===== config.mk =====
export PLATFORM = asap7
export DESIGN_NAME = am_const_bank
export DESIGN_NICKNAME = d
export VERILOG_FILES = /design/src/rtl/afg_pkg.sv /design/src/rtl/am_slew_ch.sv /design/src/rtl/am_const_bank.sv
export SDC_FILE = /design/constraint.sdc
export NUM_CORES = 1
export LEC_CHECK = 0
export ABC_AREA = 1
export BUFFER_PORTS_ARGS = -buffer_cell BUFx2_ASAP7_75t_R
export CORE_MARGIN = 2.5
export CORE_UTILIZATION = 50
export CORNER = TC
export CTS_CLUSTER_DIAMETER = 15
export DETAILED_ROUTE_END_ITERATION = 12
export PLACE_DENSITY = 0.65
export RECOVER_POWER = 25
export SLEW_MARGIN = 20
export SYNTH_ARGS = -nofsm -noshare
export SYNTH_HDL_FRONTEND = slang
export SYNTH_SLANG_ARGS = --single-unit
export TNS_END_PERCENT = 1

===== constraint.sdc =====
# times in ps, capacitances in fF
create_clock -name Clock -period 1804 [get_ports Clock]
set_input_delay 180.4 -clock Clock [delete_from_list [all_inputs] [get_ports Clock]]
set_output_delay 180.4 -clock Clock [all_outputs]
set_load 1 [all_outputs]

===== src/rtl/afg_pkg.sv =====
// Shared definitions for the arbitrary function generator blocks.
// Holds the amplitude-constant bank sequencing states.
package afg_pkg;

    typedef enum logic [1:0] {
        AMC_IDLE  = 2'd0,
        AMC_ARMED = 2'd1,
        AMC_RAMP  = 2'd2
    } amc_state_e;

endpackage


===== src/rtl/am_slew_ch.sv =====
// One amplitude channel: registered output that slews toward its target by
// a programmable step per enabled clock, never overshooting or wrapping.
module am_slew_ch #(
    parameter int unsigned WIDTH  = 16,
    parameter int unsigned STEP_W = 8
) (
    input  logic              Clock,
    input  logic              Reset,
    input  logic              en,
    input  logic [WIDTH-1:0]  target,
    input  logic [STEP_W-1:0] step,
    output logic [WIDTH-1:0]  dout,
    output logic              at_target
);

    // Wide enough for the unsigned distance and for any step value.
    localparam int unsigned XW = (STEP_W + 1 > WIDTH + 1) ? STEP_W + 1 : WIDTH + 1;

    logic [WIDTH-1:0] dout_q;
    logic [WIDTH-1:0] dout_d;
    logic [XW-1:0]    tgt_x;
    logic [XW-1:0]    out_x;
    logic [XW-1:0]    step_x;
    logic [XW-1:0]    mag;

    always_comb begin
        tgt_x  = XW'(target);
        out_x  = XW'(dout_q);
        step_x = XW'(step);
        if (tgt_x >= out_x) begin
            mag = tgt_x - out_x;
        end else begin
            mag = out_x - tgt_x;
        end

        dout_d = dout_q;
        if (en) begin
            if ((step == '0) || (mag <= step_x)) begin
                dout_d = target;
            end else if (tgt_x > out_x) begin
                dout_d = WIDTH'(out_x + step_x);
            end else begin
                dout_d = WIDTH'(out_x - step_x);
            end
        end
    end

    always_ff @(posedge Clock) begin
        if (!Reset) begin
            dout_q <= '0;
        end else begin
            dout_q <= dout_d;
        end
    end

    // Looks at the next value so the ramp can finish on the same edge as the final step.
    assign at_target = (dout_d == target);
    assign dout      = dout_q;

endmodule


===== src/rtl/am_const_bank.sv =====
// Double-buffered AM constant bank: host fills shadows, commit arms a transfer,
// the next period sync loads all targets at once and each channel then slews.
module am_const_bank
    import afg_pkg::*;
#(
    parameter int unsigned WIDTH    = 16,
    parameter int unsigned CHANNELS = 4,
    parameter int unsigned STEP_W   = 8
) (
    input  logic                        Clock,
    input  logic                        Reset,
    input  logic                        wr_en,
    input  logic [$clog2(CHANNELS)-1:0] wr_addr,
    input  logic [WIDTH-1:0]            wr_data,
    input  logic                        commit,
    input  logic                        sync,
    input  logic [STEP_W-1:0]           step,
    output logic [CHANNELS*WIDTH-1:0]   Dout,
    output logic                        busy,
    output logic                        pending
);

    logic [WIDTH-1:0]    shadow_q [CHANNELS];
    logic [WIDTH-1:0]    shadow_d [CHANNELS];
    logic [WIDTH-1:0]    target_q [CHANNELS];
    logic [WIDTH-1:0]    target_d [CHANNELS];
    logic [WIDTH-1:0]    ch_out   [CHANNELS];
    logic [CHANNELS-1:0] ch_at;
    amc_state_e          state_q;
    amc_state_e          state_d;
    logic                armed_q;
    logic                armed_d;
    logic                ramp_en;
    logic                all_at;

    always_comb begin
        shadow_d = shadow_q;
        if (wr_en && (32'(wr_addr) < CHANNELS)) begin
            shadow_d[wr_addr] = wr_data;
        end
    end

    assign ramp_en = (state_q == AMC_RAMP);
    assign all_at  = &ch_at;

    always_comb begin
        state_d  = state_q;
        armed_d  = armed_q;
        target_d = target_q;
        case (state_q)
            AMC_IDLE: begin
                if (commit) begin
                    state_d = AMC_ARMED;
                end
            end
            AMC_ARMED: begin
                // Targets take the registered shadows, so a same-cycle write is not seen.
                if (sync) begin
                    target_d = shadow_q;
                    state_d  = AMC_RAMP;
                end
            end
            AMC_RAMP: begin
                if (all_at) begin
                    armed_d = 1'b0;
                    state_d = (armed_q || commit) ? AMC_ARMED : AMC_IDLE;
                end else if (commit) begin
                    armed_d = 1'b1;
                end
            end
            default: begin
                state_d = AMC_IDLE;
                armed_d = 1'b0;
            end
        endcase
    end

    always_ff @(posedge Clock) begin
        if (!Reset) begin
            state_q <= AMC_IDLE;
            armed_q <= 1'b0;
            for (int unsigned i = 0; i < CHANNELS; i++) begin
                shadow_q[i] <= '0;
                target_q[i] <= '0;
            end
        end else begin
            state_q  <= state_d;
            armed_q  <= armed_d;
            shadow_q <= shadow_d;
            target_q <= target_d;
        end
    end

    for (genvar k = 0; k < CHANNELS; k++) begin : g_ch
        am_slew_ch #(
            .WIDTH  (WIDTH),
            .STEP_W (STEP_W)
        ) u_ch (
            .Clock     (Clock),
            .Reset     (Reset),
            .en        (ramp_en),
            .target    (target_q[k]),
            .step      (step),
            .dout      (ch_out[k]),
            .at_target (ch_at[k])
        );
        assign Dout[k*WIDTH +: WIDTH] = ch_out[k];
    end

    assign busy    = (state_q == AMC_RAMP);
    assign pending = (state_q == AMC_ARMED) || armed_q;

endmodule


==> results of run 1 <==
## flip-flops by register name (all words and copies together), names as in the netlist
register	flops
g_ch.u_ch.dout	64
shadow_q	64
target_q	64
state_q	2
armed_q	1
## worst paths after layout
check / start / to / slack, ps / cells after the start
worst min-delay path: armed_q$_SDFFE_PN0P_ / armed_q$_SDFFE_PN0P_ / 67 / 3
worst max register to register: target_q[43]$_SDFFE_PN0P_ / armed_q$_SDFFE_PN0P_ / 832 / 31
worst max-delay path: target_q[43]$_SDFFE_PN0P_ / armed_q$_SDFFE_PN0P_ / 832 / 31
worst min register to register: armed_q$_SDFFE_PN0P_ / armed_q$_SDFFE_PN0P_ / 67 / 3
## area by class of cell
| type | count | area [µm²] | area share |
|---|---|---|---|
| multi-input cells | 2710 | 290 | 0.729 |
| flip-flops and latches | 195 | 56.9 | 0.143 |
| inverters | 581 | 27.3 | 0.0685 |
| repair buffers | 113 | 8.70 | 0.0218 |
| well taps | 256 | 7.46 | 0.0187 |
| clock buffers | 21 | 6.18 | 0.0155 |
| clock inverters | 11 | 1.68 | 0.00421 |
## per-layer routing
| metal | routed length, µm | track usage | vias to the layer above |
|---|---|---|---|
| M7 | 0 | 0 | - |
| M6 | 2 | 0 | 0 |
| M5 | 122 | 0.0128 | 2 |
| M4 | 788 | 0.0219 | 97 |
| M3 | 4700 | 0.218 | 1163 |
| M2 | 3790 | 0.246 | 15800 |
| M1 | - | - | 11400 |
## tightest hold or removal path, stage by stage, from the launching register on
cell	delay (ps)
DFFHQNx1	48
INVx1	14
OAI21x1	10
AOI21x1	8
## logic make-up (layout without fill, tap and decap cells)
logic type,after synthesis,count (layout),synth area share
simple gates,1456,1456,0.358
compound gates,1034,1034,0.298
buf+inv,726,726,0.105
xor+xnor,206,206,0.0853
flops,195,195,0.147
fa+ha+maj,14,14,0.00699
## cells in the final DEF (no fill, tap or decap), drive strengths merged
cell / Yosys / layout
OR4: 1 / 1
AO221: 1 / 1
INV: 581 / 590
OR2: 7 / 7
OA21: 90 / 90
MAJ: 2 / 2
AOI221: 1 / 1
NOR2: 594 / 594
DFFHQN: 195 / 195
AOI22: 3 / 3
XOR2: 175 / 175
NOR3: 14 / 14
FA: 12 / 12
AND4: 1 / 1
OR3: 5 / 5
BUF: 145 / 134
OAI21: 279 / 279
AOI21: 395 / 395
AO21: 136 / 136
AND3: 38 / 38
XNOR2: 31 / 31
OA211: 128 / 128
CKINVDC: 0 / 2
AND2: 85 / 85
NAND2: 652 / 652
OAI22: 1 / 1
NAND3: 59 / 59
## power breakdown
group | switching [mW] | internal (mW) | leakage (nW) | total [mW]
combinational | 0.595 | 0.371 | 301 | 0.967
sequential | 0.0163 | 0.143 | 43.2 | 0.159
clock | 0.0618 | 0.0771 | 11.4 | 0.139
total | 0.673 | 0.591 | 356 | 1.26
## Yosys cell counts (all sizes together)
cell type / count
AO221: 1
AOI21: 395
XOR2: 175
OR3: 5
NOR3: 14
AND3: 38
OA211: 128
AO21: 136
OA21: 90
FA: 12
INV: 581
NOR2: 594
AOI221: 1
AND2: 85
OAI21: 279
DFFHQN: 195
AND4: 1
OAI22: 1
OR2: 7
AOI22: 3
MAJ: 2
NAND2: 652
BUF: 145
NAND3: 59
XNOR2: 31
OR4: 1
## per-stage QoR
stage               utilization  cell area, µm²
global route              0.521             399
global placement          0.510             390
CTS                       0.521             399
finish                    0.521             399
floorplan                     -             388
detailed placement        0.511             391
==> run metrics, run 1 <==
Crit Path Class=reg -> reg; first-pass GRT wire length=14,100 µm; starting density of the core=0.507; failing checks=slew limit; fin crit period=972 ps; vias=28,500; drt drc=0; area delta synth->final=2.75%; Required @ worst endpoint=1868 ps; Final Max Slew Viols=188; DR WL/cell=2.42 µm; die width=32.9 µm; fmax=1030 MHz; # resized after CTS=0; Synth cell types=42; setup bufs post-CTS=0; # fillers=4,547; max_cap viols=0; die footprint=1080 µm²; Avg Inst Size Synth=0.107 µm²; Buf/Inv on CP=5; Hold Crit Class=reg -> reg; CTS sink cnt=195; largest net degree at the start of global routing=97; cells after synthesis=3,631; Worst-path clk slew=17 ps; Routability Congestion=0.607; total chip power=1.26 mW; CTS Hold Buffers Added=0; Initial DRT Pass Iterations=5; Peak supply drop=1360 µV; cell taking the most area after synthesis=DFFHQNx1; FP Rows=102; final count of negative-setup-slack endpoints=0; Ports=97; Buffers on Ports=96; vias in the first global route=25,300; Largest stage delay, worst path=95 ps; TritonCTS buffer count=17; PwrDens=3170 nW/µm²; core area=766 µm²; ANT nets after route=0; startpoint types=flip-flop; Yosys Warn Count=1; register area share after synthesis=0.147; Finished Layout Cells=3,887; CTS root buffer=BUFx8; delay-heaviest family, CP=simple AND/OR/NAND/NOR gates; RSZ-0062 raised after global routing=no; setup ws final=832 ps; pre-CTS setup slack=811 ps; Clock Skew=7.40 ps; ANT cells=0; H-tree levels=4; Die Ht=32.9 µm; largest cells by area after synthesis=DFFHQNx1 (15%), NAND2x1 (13%), NOR2x1 (12%); most frequent CP cell=NOR2x1; Net Count, Synth=3,674; critical path capture point type=flip-flop; share of layout cells above drive strength 1=0.232; clock latency on the worst-skew pair=85 ps; Synth top area share=0.147; final hold slack=66.8 ps; Post-Syn Area=388 µm²; GRT Total Usage=0.104; Critical Path AT=1037 ps; Static Leak=356 nW; DP HPWL=7570 µm; global route overflow=0; worst relative slew slack=-0.508; outcome=complete, but fails checks; Crit Path Max Fanout=18; crit share post-route=0.539; fin nets=3,661; Avg Vias per Cell=7.33; Critical Path Slowest Stage Cell=OAI21x1; CTS Buffer Depth=2; TNS Setup=0 ps; CTS tree=built; initial DRC count=404; worst slew pin tran=483 ps; Final Hold Vio Count=0; Seq cells post-synth=195; total wire length=9400 µm; DP Cell Count=3,855
Power figures use the tool's default switching activity.
==> inputs of run 2 (changes only) <==
- PLACE_DENSITY: 0.65 -> 0.67
- clock period: 1804 -> 820 ps (I/O delays scaled with it)
==> run metrics, run 2 (synthesis gave the netlist of run 1 again) <==
TritonCTS buffer count=17; CTS tree=built; pre-CTS setup slack=25.5 ps; startpoint types=flip-flop; Critical Path Start=g_ch[2].u_ch.dout[13]$_SDFF_PN0_; die width=32.9 µm; starting density of the core=0.507; DP Cell Count=3,913; first-pass GRT wire length=14,100 µm; CTS Hold Buffers Added=0; Final Max Slew Viols=83; Register Area=56.9 µm²; final hold slack=22.3 ps; Clock Skew=11.9 ps; setup ws final=36.5 ps; Avg Vias per Cell=7.26; most frequent CP cell=NOR2x1; DR WL/cell=2.35 µm; most frequent cells in the layout=NAND2x1 (587), NOR2x1 (551), INVx1 (510), AOI21x1 (395), OAI21x1 (279); fin crit period=783 ps; PwrDens=6880 nW/µm²; initial DRC count=429; Static Leak=365 nW; largest net degree at the start of global routing=83; Crit Path Class=reg -> reg; reg2reg start=g_ch[2].u_ch.dout[13]$_SDFF_PN0_; CTS root buffer=BUFx8; Layout Utilization=0.529; critical path capture point type=flip-flop; worst slew pin tran=436 ps; area delta synth->final=4.37%; Hold Crit Class=in -> reg; drt drc=0; FP Rows=102; Required @ worst endpoint=886 ps; failing checks=slew limit; Critical Path Slowest Stage Cell=DFFHQNx1; ANT cells=0; RSZ-0062 raised after global routing=no; hold depth=3; fmax=1280 MHz; Die Ht=32.9 µm; Critical Path AT=850 ps; worst relative slew slack=-0.362; outcome=complete, but fails checks; crit share post-route=0.955; max_cap viols=0; Ports=97; H-tree levels=4; R2R depth=29; multi-input logic area=290 µm²; Routability Congestion=0.610; final count of negative-setup-slack endpoints=0; post-route cell area=405 µm²; hold path start=sync; Worst-path clk slew=16 ps; Buffers on Ports=96; TNS Setup=0 ps; CTS Buffer Depth=2; total wire length=9280 µm; fin nets=3,723; M4 wire length=909 µm; commonest non-fill, non-tap cell in the layout=NAND2x1; Final Hold Vio Count=0; # fillers=4,463; global route overflow=0; clock latency on the worst-skew pair=88 ps; total chip power=2.79 mW; share of layout cells above drive strength 1=0.245; Initial DRT Pass Iterations=4; GRT Total Usage=0.103; Largest stage delay, worst path=70 ps; M2 WL=3670 µm; DP HPWL=7670 µm; Peak supply drop=1980 µV; Crit Path Max Fanout=12; core area=766 µm²; Finished Layout Cells=3,949; worst reg2reg setup slack=37 ps; M3 wire length=4560 µm; die footprint=1080 µm²; vias=28,700; dpl cell area=396 µm²; ANT nets after route=0; CTS sink cnt=195; vias in the first global route=25,400
==> run 2: repair_timing <==
item | CTS | global route
setup buffers | 0 | 4
hold endpoints to repair | 0 | 0
endpoints found under the setup margin | 0 | 3
gates resized for setup | 0 | 2
==> run 2: report_power, final <==
part	internal, mW	switching [mW]	leakage [nW]
combinational	0.830	1.31	310
clock	0.165	0.138	11.3
sequential	0.314	0.0324	43.3
total	1.31	1.48	365
==> run 2: layout make-up <==
cell class | count | share of cell area
Clock buffer | 20 | 0.0147
Clock inverter | 12 | 0.00724
Inverter | 581 | 0.0674
Multi-Input combinational cell | 2710 | 0.717
Sequential cell | 195 | 0.140
Tap cell | 256 | 0.0184
Timing Repair Buffer | 175 | 0.0345
==> run 2: critical path, delay by kind of cell, from the launching register on <==
family | cells | cell delay, ps
AO/OA/AOI/OAI | 5 | 138
flip-flops | 1 | 70
AND/OR/NAND/NOR | 17 | 350
XOR/XNOR | 3 | 112
buffers and inverters | 4 | 78
==> run 2: routing by layer <==
layer	vias up	track usage	part of all wire
M1	11500	-	-
M2	15700	0.247	0.40
M3	1294	0.212	0.49
M4	110	0.0227	0.098
M5	0	0.0146	0.016
M6	0	0	0
M7	-	0	0
==> run 2: final timing paths <==
path                                  end
setup / recovery     armed_q$_SDFFE_PN0P_
hold / removal    state_q[0]$_SDFFE_PN0P_
setup reg to reg     armed_q$_SDFFE_PN0P_
hold reg to reg      armed_q$_SDFFE_PN0P_
==> inputs of run 3 (changes only) <==
- ABC_AREA: 1 -> unset
==> run metrics, run 3 <==
outcome=finished, final reports clean; # fillers=4,463; largest net degree at the start of global routing=142; Register Area=57.0 µm²; setup ws final=4.74 ps; cells after synthesis=3,509; CTS Buffer Depth=2; FP Rows=104; DP HPWL=10,200 µm; ANT cells=0; top cells by count, synth=NAND2x1 (377), INVx1 (267), BUFx2 (263), AND2x2 (249), OA211x2 (233); PwrDens=5370 nW/µm²; critical path capture point type=flip-flop; final count of negative-setup-slack endpoints=0; DP Cell Count=3,842; CTS Hold Buffers Added=0; worst slew pin tran=297 ps; Synth cell types=52; RSZ-0062 raised after global routing=yes; hold path start=wr_data[10]; Final Max Slew Viols=0; starting density of the core=0.507; largest family of logic cells by synthesized area=compound AO/OA/AOI/OAI gates; total chip power=2.33 mW; Routability Congestion=0.662; Clock Skew=11.3 ps; vias in the first global route=29,800; H-tree levels=4; global route overflow=0; Peak supply drop=1960 µV; Post-Syn Area=403 µm²; Seq cells post-synth=195; Yosys Warn Count=1; Avg Vias per Cell=9.34; CTS root buffer=BUFx8; Post-synth top flop=DFFHQNx1; CTS sink cnt=195; CTS tree=built; Die Ht=33.4 µm; Crit Path Max Fanout=4; Ports=97; count leader, synth=NAND2x1; Avg Inst Size Synth=0.115 µm²; GRT Total Usage=0.134; M2 WL=4410 µm; Hold Crit Class=in -> reg; cell taking the most area after synthesis=DFFHQNx1; Compound-Gate Fraction of Synth Area=0.357; Finished Layout Cells=3,907; fin crit period=815 ps; multi-input logic area=312 µm²; drt drc=0; reg2reg start=g_ch[3].u_ch.dout[11]$_SDFF_PN0_; TNS Setup=0 ps; TritonCTS buffer count=17; Final Hold Vio Count=0; vias=36,500; register area share after synthesis=0.141; post-route cell area=433 µm²; first-pass GRT wire length=18,500 µm; Buffers on Ports=96; worst relative slew slack=0.0724; fin nets=3,676; Critical Path Start=g_ch[3].u_ch.dout[11]$_SDFF_PN0_; adder-cell share of the synthesized area=0.0223; commonest non-fill, non-tap cell in the layout=NAND2x1; die width=33.4 µm; share of layout cells above drive strength 1=0.414; xor-xnor portion of the synthesized cell area=0.0868; most frequent cells in the layout=NAND2x1 (377), BUFx3 (282), INVx1 (260), AND2x2 (248), OA211x2 (233); Required @ worst endpoint=896 ps; total wire length=13,100 µm; dpl cell area=421 µm²; Largest stage delay, worst path=60 ps; crit-path cells=XNOR2x2, AND2x2, AO32x1, AO33x2, AO21x2, NOR2x2, XNOR2x2, FAx1, BUFx3, NAND2x1, AOI211x1, AOI211x1, OA22x2, OR5x1, AND5x1, AOI21x1, XNOR2x2, XNOR2x2, AO21x1, OR5x1, OR5x1, OR4x1, OA31x2; Net Count, Synth=3,552; M4 wire length=1920 µm; clock latency on the worst-skew pair=90 ps; Initial DRT Pass Iterations=5; DR WL/cell=3.35 µm; max_cap viols=0; ANT nets after route=0; initial DRC count=1,080; M3 wire length=6400 µm; most frequent CP cell=XNOR2x2; fmax=1230 MHz; Layout Utilization=0.544; Critical Path Slowest Stage Cell=DFFHQNx1; area delta synth->final=7.32%; startpoint types=flip-flop; Static Leak=415 nW; pre-CTS setup slack=11.9 ps; final hold slack=34.2 ps; Critical Path AT=891 ps; core area=796 µm²; largest cells by area after synthesis=DFFHQNx1 (14%), NAND2x1 (8.2%), XNOR2x2 (7.1%); Synth top area share=0.141; Worst-path clk slew=16 ps; die footprint=1120 µm²; simple-gate share of the synthesized area=0.306; crit share post-route=0.994; Crit Path Class=reg -> reg; Async SR Flop Fraction=0
## run 3: cell count changes in the layout (fill, tap and decap cells not counted), moves of 116 or more
| cell | delta |
|---|---|
| NOR2x1 | -458 |
| AOI21x1 | -323 |
| INVx1 | -250 |
| OAI21x1 | -215 |
| NAND2x1 | -210 |
| BUFx3 | +209 |
| AND2x2 | +164 |
| XNOR2x2 | +148 |
| XOR2x2 | -136 |
| OR3x1 | +116 |
## run 3: worst paths after layout
kind	endpoint	slack, ps	cells after the start
setup / recovery	state_q[1]$_SDFFE_PN0P_	5	23
hold / removal	shadow_q[10]$_SDFFE_PN0P_	34	2
setup reg to reg	state_q[1]$_SDFFE_PN0P_	5	23
hold reg to reg	g_ch[0].u_ch.dout[10]$_SDFF_PN0_	71	1
## run 3: layout make-up
type	count	share of cell area
Multi-Input combinational cell	2742	0.721
Sequential cell	195	0.132
Timing Repair Buffer	402	0.0817
Inverter	275	0.0285
Tap cell	261	0.0176
Clock buffer	23	0.0167
Clock inverter	9	0.00347
## run 3: power breakdown
| group | total (mW) | switching [mW] | internal, mW |
|---|---|---|---|
| clock network | 0.328 | 0.132 | 0.196 |
| logic | 1.67 | 0.864 | 0.806 |
| registers | 0.329 | 0.0205 | 0.309 |
| total | 2.33 | 1.02 | 1.31 |
## run 3: cell families (layout without fill, tap and decap cells)
group	Yosys count	in the layout
adders and majority gates	62	62
DFF	195	195
AOI/OAI and AO/OA	1145	1146
xor gates and xnor gates	218	218
and+or+nand+nor	1316	1316
buffers and inverters	573	709
## run 3: timing repair
item,CTS,global route
setup buffers,1,30
setup endpoints to repair,2,3
gates cloned,0,1
resized for setup,0,12
pin swaps,0,29
## run 3: worst max-delay path, delay by kind of cell (launching register included)
family | cells | cell delay, ps
DFF | 1 | 60
adders and majority gates | 1 | 33
xor gates and xnor gates | 4 | 154
and+or+nand+nor | 8 | 270
AOI/OAI and AO/OA | 9 | 248
buffers and inverters | 1 | 30
## run 3: per-layer routing
metal  global-route usage  up-vias  part of all wire
M5                 0.0229       23             0.024
M3                  0.275     3126              0.49
M1                      -    13000                 -
M4                 0.0487      270              0.15
M2                  0.299    20000              0.34
M6                0.00115        0            0.0022
M7                      0        -                 0
